[config.mk]
export PLATFORM = ihp-sg13g2
export DESIGN_NAME = anim_frame_sequencer
export DESIGN_NICKNAME = d
export VERILOG_FILES = /design/src/rtl/anim_frame_sequencer.sv
export SDC_FILE = /design/constraint.sdc
export NUM_CORES = 1
export LEC_CHECK = 0
export CAP_MARGIN = 20
export CORE_MARGIN = 17
export CORE_UTILIZATION = 58
export CTS_CLUSTER_DIAMETER = 120
export DETAILED_ROUTE_END_ITERATION = 6
export DONT_BUFFER_PORTS = 1
export GPL_TIMING_DRIVEN = 0
export MAX_ROUTING_LAYER = Metal4
export PLACE_DENSITY = 0.79
export SLEW_MARGIN = 5
export SYNTH_ARGS = -nofsm -noshare
export SYNTH_HDL_FRONTEND = slang
export SYNTH_SLANG_ARGS = --single-unit
[constraint.sdc]
create_clock -name I_CLK -period 1.85 [get_ports I_CLK]
set_clock_uncertainty 0.1 [all_clocks]
set_input_delay 0.0925 -clock I_CLK [delete_from_list [all_inputs] [get_ports I_CLK]]
set_output_delay 0.0925 -clock I_CLK [all_outputs]
set_load 0.05 [all_outputs]
[src/rtl/anim_frame_sequencer.sv]
// ---------------------------------------------------------------------------
// anim_frame_sequencer
//
// Frame-rate scheduler for animation playback. A runtime-programmable
// clock-enable divider paces the frame index. The index is driven by
// play/pause/step/stop commands. Everything runs on I_CLK; downstream logic
// advances one frame per frame_tick instead of using a derived clock.
//
// Ports:
//   I_CLK        clock
//   rst          synchronous, active-high reset
//   cmd_play     pulse: start or resume playback
//   cmd_pause    pulse: hold current frame and phase
//   cmd_step     pulse: advance one frame, then pause
//   cmd_stop     pulse: return to frame 0, clear phase
//   period_in    new frame period in I_CLK cycles (0 is treated as 1)
//   period_load  pulse: latch period_in and clear the phase counter
//   dir          0 = forward, 1 = reverse; sampled at each advance
//   loop         1 = wrap at the ends, 0 = halt at the ends
//   frame_idx    current frame (registered)
//   frame_tick   one-cycle pulse in the cycle after frame_idx changes
//   done         one-cycle pulse when an advance is blocked at an end
//   state        00 STOP, 01 PLAY, 10 PAUSE
// ---------------------------------------------------------------------------
module anim_frame_sequencer #(
  parameter int               DIV_W          = 24,
  parameter int               FRAME_W        = 4,
  parameter int               NUM_FRAMES     = 16,
  parameter logic [DIV_W-1:0] DEFAULT_PERIOD = 24'd5_000_000
) (
  input  logic               I_CLK,
  input  logic               rst,
  input  logic               cmd_play,
  input  logic               cmd_pause,
  input  logic               cmd_step,
  input  logic               cmd_stop,
  input  logic [DIV_W-1:0]   period_in,
  input  logic               period_load,
  input  logic               dir,
  input  logic               loop,
  output logic [FRAME_W-1:0] frame_idx,
  output logic               frame_tick,
  output logic               done,
  output logic [1:0]         state
);

  typedef enum logic [1:0] {
    ST_STOP  = 2'b00,
    ST_PLAY  = 2'b01,
    ST_PAUSE = 2'b10
  } state_t;

  localparam logic [FRAME_W-1:0] LAST_FRAME = FRAME_W'(NUM_FRAMES - 1);

  state_t             state_q;
  logic [DIV_W-1:0]   period_reg;
  logic [DIV_W-1:0]   count;
  logic [DIV_W-1:0]   period_new;
  logic               wrap;
  logic               step_only;
  logic               at_end;
  logic               advance;
  logic [FRAME_W-1:0] adv_idx;

  assign state = state_q;

  // A zero period would never wrap; it is coerced to one (advance every cycle).
  assign period_new = (period_in == '0) ? DIV_W'(1) : period_in;
  assign wrap       = (count == period_reg - 1'b1);

  // Step is lowest priority: any other command in the same cycle masks it.
  assign step_only  = cmd_step & ~cmd_play & ~cmd_pause & ~cmd_stop;

  // NOTE: every signal written in an always_comb gets a default first, so no
  // path leaves it unassigned and no latch is inferred.
  always_comb begin
    at_end  = dir ? (frame_idx == '0) : (frame_idx == LAST_FRAME);
    adv_idx = frame_idx;
    if (!dir) adv_idx = at_end ? '0 : frame_idx + 1'b1;
    else      adv_idx = at_end ? LAST_FRAME : frame_idx - 1'b1;

    advance = 1'b0;
    case (state_q)
      ST_PLAY:           advance = wrap & ~cmd_pause & ~cmd_stop;
      ST_STOP, ST_PAUSE: advance = step_only;
      default:           advance = 1'b0;
    endcase
  end

  // NOTE: sequential state uses non-blocking assignments so every register
  // samples the pre-edge values; later assignments in this block override
  // earlier ones (stop over state moves, period_load over count updates).
  always_ff @(posedge I_CLK) begin
    if (rst) begin
      state_q    <= ST_STOP;
      frame_idx  <= '0;
      count      <= '0;
      period_reg <= DEFAULT_PERIOD;
      frame_tick <= 1'b0;
      done       <= 1'b0;
    end else begin
      frame_tick <= 1'b0;
      done       <= 1'b0;

      if (cmd_stop) begin
        state_q   <= ST_STOP;
        frame_idx <= '0;
        count     <= '0;
      end else begin
        case (state_q)
          ST_STOP: begin
            if (!cmd_pause) begin
              if (cmd_play)      state_q <= ST_PLAY;
              else if (cmd_step) state_q <= ST_PAUSE;
            end
          end
          ST_PLAY: begin
            // Pause freezes the phase counter so resume keeps the phase.
            if (cmd_pause)  state_q <= ST_PAUSE;
            else if (wrap)  count   <= '0;
            else            count   <= count + 1'b1;
          end
          ST_PAUSE: begin
            if (!cmd_pause) begin
              if (cmd_play)      state_q <= ST_PLAY;
              else if (cmd_step) count   <= '0;
            end
          end
          default: state_q <= ST_STOP;
        endcase

        if (advance) begin
          if (at_end && !loop) begin
            // Blocked at an end: hold the frame, report done, park in PAUSE.
            done    <= 1'b1;
            state_q <= ST_PAUSE;
            count   <= '0;
          end else begin
            frame_idx  <= adv_idx;
            frame_tick <= 1'b1;
          end
        end
      end

      // Accepted alongside any command; a coincident wrap still advances.
      if (period_load) begin
        period_reg <= period_new;
        count      <= '0;
      end
    end
  end

endmodule

==> flow_summary.yaml, run 1 <==
floorplanning:
  die_w_um: 147.4
  rows: 29
  die_h_um: 147.4
  design.core.area_um2: 12370
  ios: 41
  initial_core_util_pct: 60.37
  tapCellCount: 0
  die-area_um2: 21740
final_layout:
  fillers: 505
  final_cell_mix: "buf_1 (95), nand2_1 (58), tiehi (56), dfrbpq_1 (49), a21oi_1 (47)"
  final_common_cell: "buf_1"
  drive_above_1_share_pct: 12.10
  diodes: 0
  syn_to_final_growth_pct: 29.29
  final_nets: 739
  fin_area_um2: 9651
sta:
  slew_headroom_pct: 86.32
  timing.fmax_ghz: 0.4556
  worst_slew_pin_slew_ns: 0.3431
  timing.hold.ws_ns: 0.007393
  timing.final.crit_share_pct: 118.6
  rsz0062_at_grt: "yes"
  period_needed_ns: 2.195
  final-hold-violation-count: 0
  drv_fanout: 0
  setup_viol: 32
  slew_viol_final: 0
  fin_ws_ns: -0.3447
clock_network:
  htreeDepth: 3
  clock_latency_ns: 0.24
  cts.sinks: 56
  clk_pin_slew_ns: 0.06
  cts_root_buf: "buf_4"
  cts_made_buffers: 9
  cts_tree: "done"
  clock_path_buffers: 2
logic_synthesis:
  synthXorXnorAreaFrac_pct: 3.889
  synth_area_um2: 7464
  ys_top_cells_by_area: "dfrbpq_1 (37%), a21oi_1 (7.8%), nand2_1 (5.6%), nor4_1 (5.0%), buf_1 (4.7%)"
  synthMuxAreaShare_pct: 2.674
  synth-compound-area-share_pct: 13.54
  yosysWarnings: 1
  synth_top_area_share_pct: 36.75
  synthSimpleGateAreaFrac_pct: 35.78
  yosysSeqAreaShare_pct: 36.75
  syn_inst: 544
  ys_seq_elements: 56
  synth_largest_area_cell: "dfrbpq_1"
  synth_comb_area_leader: "simple AND/OR/NAND/NOR gates"
  yosysUniqueCellTypes: 33
  syn_avg_cell_area_um2: 13.72
grt:
  use_metal4_pct: 1.401
  grt_max_degree: 9
  grt.metal3_usage_pct: 17.64
  grt_pass1_vias: 4599
  grtUsagemetal2_pct: 30.08
  grt-ovfl-total: 0
  antenna_found_initial: 0
  grtUsageTotal_pct: 16.49
  top_usage_layer: "Metal2"
  grt_pass1_wl_um: 29830
placement:
  dp_hpwl_um: 12600
  gp_congestion: 0.7153
  placed_area_um2: 8119
  io_buffers: 0
critical_path:
  cpMostUsedCell: "buf_2"
  cp_num_buf_inv: 6
  start_kind: "flop"
  critical_path.slowest_cell: "or4_1"
  arrival_ns: 2.22
  path_delay_family: "simple AND/OR/NAND/NOR gates"
  crit_chain: "or4_1 -> buf_8 -> nor4_2 -> buf_2 -> and2_1 -> mux2_1 -> a22oi_1 -> buf_1 -> nand4_1 -> buf_2 -> buf_8 -> buf_2 -> a221oi_1 -> nor4_2"
  cp.required_ns: 1.88
  worst-setup-path-type: "reg2reg"
  worstPathMaxFanout: 5
  max_stage_delay_ns: 0.23
  cp-end-kind: "flop"
routing:
  route.detailed.wl_per_inst_um: 26.15
  dr_wl_metal3_um: 7729
  wl_metal4_um: 1760
  via_per_inst: 6.335
  wl_um: 18590
  ant_nets: 0
  route.vias.total: 4504
  metal2_length_um: 9104
  drc: 0
  drt_iter0_drc: 363
  drt_first_pass_iters: 5
outcome:
  violations: "negative setup slack"
  status: "complete, but fails checks"
power_and_ir_drop:
  p_leak_nw: 234.4
  vdd_drop_max_uv: 3213
  power.density_nw_per_um2: 255.2
flow_run:
  max-cap-violations: 0
worst_hold_path:
  holdCritPathClass: "in2reg"
-- layout make-up --
cell class                      count  area, um2  area share (%)
Tie cell                           56      406.4           4.211
Sequential cell                    56       2756           28.56
Multi-Input combinational cell    418       4460           46.21
Clock buffer                       16      181.4           1.880
Buffer                             47      417.3           4.324
Timing Repair Buffer              102       1343           13.91
Inverter                           16      87.09          0.9024
-- worst paths after layout --
check	start	endpoint	slack (ns)	depth (start not counted)
worst max-delay path	period_reg[2]$_SDFFE_PP0P_	count[5]$_SDFF_PP0_	-0.34	14
worst min-delay path	dir	frame_idx[1]$_SDFFE_PP0P_	0.007	3
worst max register to register	period_reg[2]$_SDFFE_PP0P_	count[5]$_SDFF_PP0_	-0.34	14
worst min register to register	period_reg[15]$_SDFFE_PP0P_	period_reg[15]$_SDFFE_PP0P_	0.24	2
-- layer usage --
| metal | up-vias | part of all wire, % |
|---|---|---|
| Metal4 | 0 | 9.5 |
| Metal2 | 2020 | 49 |
| Metal1 | 2223 | - |
| Metal5 | - | 0 |
| Metal3 | 261 | 42 |
-- stage by stage --
step | instances | utilization (%) | setup TNS (ns) | setup WS [ns] | total power [mW]
6_report | 711 | 78.05 | -8.139 | -0.3447 | 2.463
5_1_grt | 711 | 78.05 | -11.54 | -0.4263 | 2.543
4_1_cts | 708 | 77.23 | -6.232 | -0.2559 | 2.451
3_5_place_dp | 630 | 65.66 | -17.64 | -0.9011 | 1.901
3_3_place_gp | 599 | 63.84 | -11.17 | -0.4177 | 1.883
2_1_floorplan | 599 | - | -1.670 | -0.1088 | 1.851
-- power breakdown --
part	internal [mW]	switching, mW
Combinational	0.134	0.145
Sequential	1.65	0.0229
Clock	0.222	0.285
Total	2.01	0.452
-- timing repair --
action	CTS	global route
cloned	0	0
endpoints found under the setup margin	32	32
pin swaps	16	15
setup buffers	40	5
hold buffers	28	2
endpoints found under the hold margin	25	2
resized for setup	72	14
-- Yosys cell counts (all sizes together) --
library cell and number:
a21o 5, a21oi 65, a221oi 13, a22oi 5
and2 23, and3 14, and4 3, buf 53
dfrbpq 56, inv 16, mux2 11, nand2 58
nand2b 35, nand3 19, nand3b 7, nand4 9
nor2 33, nor2b 14, nor3 23, nor4 36
o21ai 12, or2 6, or3 1, or4 6
tiehi 1, xnor2 11, xor2 9
-- worst reg2reg max path, stage by stage, from the launching register on --
cell and delay [ns]:
dfrbpq_2 0.20, or4_1 0.23, buf_8 0.09, nor4_2 0.10
buf_2 0.14, and2_1 0.11, mux2_1 0.16, a22oi_1 0.13
buf_1 0.12, nand4_1 0.13, buf_2 0.14, buf_8 0.09
buf_2 0.08, a221oi_1 0.18, nor4_2 0.09
-- kinds of logic (layout without fill, tap and decap cells) --
group                     after synthesis  after routing
xor gates and xnor gates               20             20
muxes                                  11             11
buffers and inverters                  69            181
and+or+nand+nor                       287            287
other                                   1             56
DFF                                    56             56
AOI/OAI and AO/OA                     100            100
(Power assumes the default switching activity.)
==> run 2: changes to the inputs <==
--- a/config.mk
+++ b/config.mk
@@ -14,6 +14,7 @@
 export GPL_TIMING_DRIVEN = 0
 export MAX_ROUTING_LAYER = Metal4
 export PLACE_DENSITY = 0.79
+export SETUP_SLACK_MARGIN = 0.05
 export SLEW_MARGIN = 5
 export SYNTH_ARGS = -nofsm -noshare
 export SYNTH_HDL_FRONTEND = slang
==> run 2 against run 1 <==
Net effect:
- utilization is 0.22 points higher
- largest power group unchanged
- the run still ends with negative setup slack unresolved
- maximum frequency shrank 1.0%
- worst hold slack improved by 0.011 ns
==> flow_summary.yaml, run 2 (synthesis gave the netlist of run 1 again) <==
grt:
  grt_pass1_vias: 4454
  grt-ovfl-total: 0
  grt_max_degree: 9
  antenna_found_initial: 0
  grt_pass1_wl_um: 29860
  grtUsageTotal_pct: 16.57
power_and_ir_drop:
  internal_power_mw: 2.006
  p_leak_nw: 237.6
  power.density_nw_per_um2: 253.6
  vdd_drop_max_uv: 9184
  clkPwrFrac_pct: 20.6
  total_switching_power_uw: 447.8
  seq_power_share_pct: 68.4
  p_total_mw: 2.454
  switching_share_pct: 18.25
  comb_power_share_pct: 11.0
placement:
  gp_congestion: 0.7107
  placed_area_um2: 8119
  dp_hpwl_um: 12770
  io_buffers: 0
critical_path:
  rr_startpoint: "period_reg[1]$_SDFFE_PP0P_"
  max_stage_delay_ns: 0.22
  worst-setup-path-type: "reg2reg"
  crit_start: "period_reg[1]$_SDFFE_PP0P_"
  worstPathMaxFanout: 8
  start_kind: "flop"
  critical_path.slowest_cell: "or4_1"
  cp_num_buf_inv: 8
  path_delay_family: "buffers and inverters"
  arrival_ns: 2.23
  cpMostUsedCell: "buf_16"
  crit_chain: "or4_1 -> buf_8 -> nor4_2 -> buf_2 -> and2_1 -> mux2_1 -> a22oi_1 -> buf_1 -> nand4_1 -> buf_2 -> a21oi_2 -> buf_8 -> buf_16 -> buf_16 -> buf_16 -> nor4_2"
  cp-end-kind: "flop"
  cp.required_ns: 1.87
floorplanning:
  ios: 41
  tapCellCount: 0
  die_w_um: 147.4
  die-area_um2: 21740
  initial_core_util_pct: 60.37
  die_h_um: 147.4
  rows: 29
  design.core.area_um2: 12370
final_layout:
  syn_to_final_growth_pct: 29.65
  drive_above_1_share_pct: 13.76
  final_common_cell: "buf_1"
  final_cell_mix: "buf_1 (90), nand2_1 (58), tiehi (56), dfrbpq_1 (49), a21oi_1 (37)"
  final_nets: 733
  diodes: 0
  fin_area_um2: 9678
sta:
  period_needed_ns: 2.217
  rsz0062_at_grt: "yes"
  worst_slew_pin_slew_ns: 0.3403
  setup_viol: 32
  drv_fanout: 0
  timing.fmax_ghz: 0.4510
  final-hold-violation-count: 0
  fin_ws_ns: -0.3673
  slew_headroom_pct: 86.43
  timing.final.crit_share_pct: 119.9
  slew_viol_final: 0
routing:
  drc: 0
  wl_um: 19180
  drt_iter0_drc: 460
  drt_first_pass_iters: 6
  route.vias.total: 4760
  ant_nets: 0
  route.detailed.wl_per_inst_um: 27.21
  via_per_inst: 6.752
clock_network:
  htreeDepth: 3
  cts_root_buf: "buf_4"
  cts.sinks: 56
  clock_path_buffers: 2
  clk_pin_slew_ns: 0.05
  clock_latency_ns: 0.24
  cts_tree: "done"
  cts_made_buffers: 9
flow_run:
  max-cap-violations: 0
outcome:
  status: "complete, but fails checks"
  violations: "negative setup slack"
worst_hold_path:
  holdCritPathClass: "in2reg"
  hp-start: "dir"
==> run 2: cell types whose count changed in the layout (fill, tap and decap cells not counted), moves of 3 or more <==
cell and delta:
buf_8 +9, buf_2 -3, dlygate4sd3_1 -3, a21oi_1 -10, a21oi_2 +10, buf_1 -5
==> run 2: power by group through the flow <==
stage          clock network, mW  registers, mW  logic (mW)
2_1_floorplan                  0           1.70       0.154
3_3_place_gp                   0           1.70       0.181
3_5_place_dp                   0           1.70       0.198
4_1_cts                    0.513           1.68       0.250
5_1_grt                    0.568           1.68       0.295
6_report                   0.505           1.68       0.271
==> run 2: per-layer routing <==
metal   track usage (%)  vias up  wire length, um
Metal5                -        -                0
Metal4           0.6368        0             1798
Metal3            17.04      337             7695
Metal2            31.88     2209             9685
Metal1                -     2214                -
==> run 2: area by class of cell <==
| cell class | count | area (um2) |
|---|---|---|
| inverter | 16 | 87.09 |
| buffer | 52 | 520.7 |
| tie | 56 | 406.4 |
| multi-input combinational | 418 | 4507 |
| timing repair buffer | 91 | 1219 |
| clock buffer | 16 | 181.4 |
| sequential | 56 | 2756 |
| fill | 489 | 2687 |
==> run 2: worst paths after layout <==
path	depth (start not counted)	slack, ns	end
hold / removal	3	0.02	frame_idx[2]$_SDFFE_PP0P_
hold reg to reg	2	0.25	count[18]$_SDFF_PP0_
setup / recovery	16	-0.37	count[20]$_SDFF_PP0_
setup reg to reg	16	-0.37	count[20]$_SDFF_PP0_
==> run 2: worst reg2reg max path, stage delays in order, from the launching register on <==
cell and delay (ns):
dfrbpq_2 0.20, or4_1 0.22, buf_8 0.09, nor4_2 0.13, buf_2 0.14, and2_1 0.12, mux2_1 0.16, a22oi_1 0.16
buf_1 0.12, nand4_1 0.10, buf_2 0.13, a21oi_2 0.09, buf_8 0.10, buf_16 0.07, buf_16 0.07, buf_16 0.07
nor4_2 0.04
==> run 2: metrics by stage <==
step	util [%]	setup WS [ns]	instances	setup TNS [ns]	hold WS, ns
finish	78.27	-0.3673	705	-9.651	0.01886
global route	78.27	-0.4341	705	-12.06	0.009268
CTS	76.43	-0.2402	698	-5.679	0.01161
detailed placement	65.66	-0.9325	630	-18.70	0.1089
global placement	63.84	-0.4181	599	-11.11	0.1053
floorplan	-	-0.1084	599	-1.659	0.1024
==> run 2: repair_timing <==
item,in CTS,in global routing
hold endpoints to repair,25,0
gates resized for setup,73,25
pin swaps,15,12
hold buffers,27,0
setup buffers,26,7
endpoints found under the setup margin,32,32
==> run 3: changes to the inputs <==
==> constraint.sdc (replaced) <==
create_clock -name I_CLK -period 1.91 [get_ports I_CLK]
set_clock_uncertainty 0.1 [all_clocks]
set_input_delay 0.0955 -clock I_CLK [delete_from_list [all_inputs] [get_ports I_CLK]]
set_output_delay 0.0955 -clock I_CLK [all_outputs]
set_load 0.05 [all_outputs]
==> run 3 against run 2 <==
Net effect:
- the run still ends with negative setup slack unresolved
- clock power decreased by 2%
- combinational power decreased by 6%
- first-iteration DRC count decreased by 8.3%
- sequential share of layout area increased by 1.1 points
- cell count decreased by 0.43%
- worst hold slack improved by 0.0064 ns
- utilization decreased by 2.9 points
- sequential power decreased by 4%
- maximum frequency increased by 1.7%
- highest routed layer unchanged
==> flow_summary.yaml, run 3 (synthesis gave the netlist of run 1 again) <==
outcome:
  status: "complete, but fails checks"
  violations: "negative setup slack"
clock_network:
  cts_root_buf: "buf_4"
  cts.sinks: 56
  htreeDepth: 3
  clock_latency_ns: 0.24
  clock_path_buffers: 2
  clk_pin_slew_ns: 0.06
  cts_tree: "done"
  cts_made_buffers: 9
sta:
  drv_fanout: 0
  slew_viol_final: 0
  period_needed_ns: 2.181
  rsz0062_at_grt: "yes"
  final-hold-violation-count: 0
  slew_headroom_pct: 86.47
  timing.final.crit_share_pct: 114.2
  timing.fmax_ghz: 0.4586
  fin_ws_ns: -0.2705
  worst_slew_pin_slew_ns: 0.3394
  setup_viol: 32
  fin_tns_setup_ns: -6.030
grt:
  antenna_found_initial: 0
  grt-ovfl-total: 0
  grtUsageTotal_pct: 15.76
  grt_pass1_vias: 4514
  grt_pass1_wl_um: 28600
  grt_max_degree: 9
routing:
  drc: 0
  wl_um: 18060
  ant_nets: 0
  route.vias.total: 4554
  route.detailed.wl_per_inst_um: 25.73
  via_per_inst: 6.487
  drt_first_pass_iters: 4
  drt_iter0_drc: 422
critical_path:
  rr_startpoint: "period_reg[5]$_SDFFE_PP0P_"
  worst-setup-path-type: "reg2reg"
  cp.required_ns: 1.93
  arrival_ns: 2.20
  crit_chain: "or4_1 -> buf_4 -> nor4_2 -> buf_2 -> and2_1 -> mux2_1 -> a22oi_1 -> buf_2 -> nand4_1 -> buf_2 -> buf_8 -> buf_8 -> a221oi_1 -> nor4_2"
  start_kind: "flop"
  cp-end-kind: "flop"
  cpMostUsedCell: "buf_2"
  crit_start: "period_reg[5]$_SDFFE_PP0P_"
  max_stage_delay_ns: 0.20
  critical_path.slowest_cell: "dfrbpq_2"
  worstPathMaxFanout: 8
floorplanning:
  die-area_um2: 21740
  tapCellCount: 0
  initial_core_util_pct: 60.37
  ios: 41
  design.core.area_um2: 12370
  die_w_um: 147.4
  rows: 29
  die_h_um: 147.4
placement:
  gp_congestion: 0.7153
  io_buffers: 0
  dp_hpwl_um: 12600
final_layout:
  final_cell_mix: "buf_1 (88), nand2_1 (58), tiehi (56), a21oi_1 (55), dfrbpq_1 (49)"
  final_nets: 730
  diodes: 0
  syn_to_final_growth_pct: 24.77
  final_common_cell: "buf_1"
  drive_above_1_share_pct: 9.972
power_and_ir_drop:
  power.density_nw_per_um2: 254.9
  p_total_mw: 2.374
  vdd_drop_max_uv: 3133
  p_leak_nw: 247.7
flow_run:
  max-cap-violations: 0
worst_hold_path:
  holdCritPathClass: "in2reg"
  hp-start: "cmd_stop"
-- run 3: cell count changes in the layout (fill, tap and decap cells not counted) --
cell	change
a21oi_1	+18
a21oi_2	-18
buf_8	-7
nor4_1	+7
nor4_2	-7
buf_4	+4
buf_16	-3
buf_2	+3
buf_1	-2
dlygate4sd3_1	+2
nor3_1	-1
nor3_2	+1
-- run 3: path summary, 6_finish.rpt --
path / end / slack (ns) / cells after the start
max: count[12]$_SDFF_PP0_ / -0.27 / 14
min: state[1]$_SDFF_PP0_ / 0.03 / 4
max reg2reg: count[12]$_SDFF_PP0_ / -0.27 / 14
min reg2reg: period_reg[15]$_SDFFE_PP0P_ / 0.24 / 2
-- run 3: power by group --
part           switching (mW)  internal, mW
Combinational           0.134         0.122
Clock                   0.278         0.215
Sequential             0.0221          1.60
Total                   0.434          1.94
-- run 3: critical path, delay by kind of cell, from the launching register on --
family                 cells  cell delay (ns)
buffers and inverters      6             0.66
AND/OR/NAND/NOR            5             0.63
AO/OA/AOI/OAI              2             0.31
flip-flops                 1             0.20
multiplexers               1             0.16
-- run 3: layer usage --
| metal | up-vias | share of wire (%) | wire, um | GRT usage (%) |
|---|---|---|---|---|
| Metal1 | 2202 | - | - | - |
| Metal2 | 2065 | 49 | 8940 | 29.42 |
| Metal3 | 287 | 41 | 7455 | 16.90 |
| Metal4 | 0 | 9.2 | 1668 | 0.6156 |
| Metal5 | - | 0 | 0 | - |
-- run 3: repair_timing --
item | 4_1_cts | 5_1_grt
resized for setup | 44 | 13
endpoints found under the hold margin | 25 | 1
pin swaps | 11 | 6
hold buffers | 28 | 1
cloned | 0 | 0
endpoints found under the setup margin | 32 | 32
setup buffers | 24 | 3
-- run 3: cell type report --
type	instances	area, um2
inverters	16	87.09
clock buffers	16	181.4
plain buffers	53	495.3
tie cells	56	406.4
multi-input cells	418	4340
flip-flops and latches	56	2756
repair buffers	87	1047
fillers	531	3052
-- run 3: through the flow --
step | hold WS, ns | util [%] | std cells | cell area, um2 | setup slack [ns]
2_1_floorplan | 0.1054 | - | 599 | 7894 | -0.04877
3_3_place_gp | 0.1083 | 63.84 | 599 | 7894 | -0.3577
3_5_place_dp | 0.1100 | 65.66 | 630 | 8119 | -0.8411
4_1_cts | 0.002364 | 74.38 | 698 | 9197 | -0.2271
5_1_grt | 0.01532 | 75.32 | 702 | 9313 | -0.3663
6_report | 0.02522 | 75.32 | 702 | 9313 | -0.2705
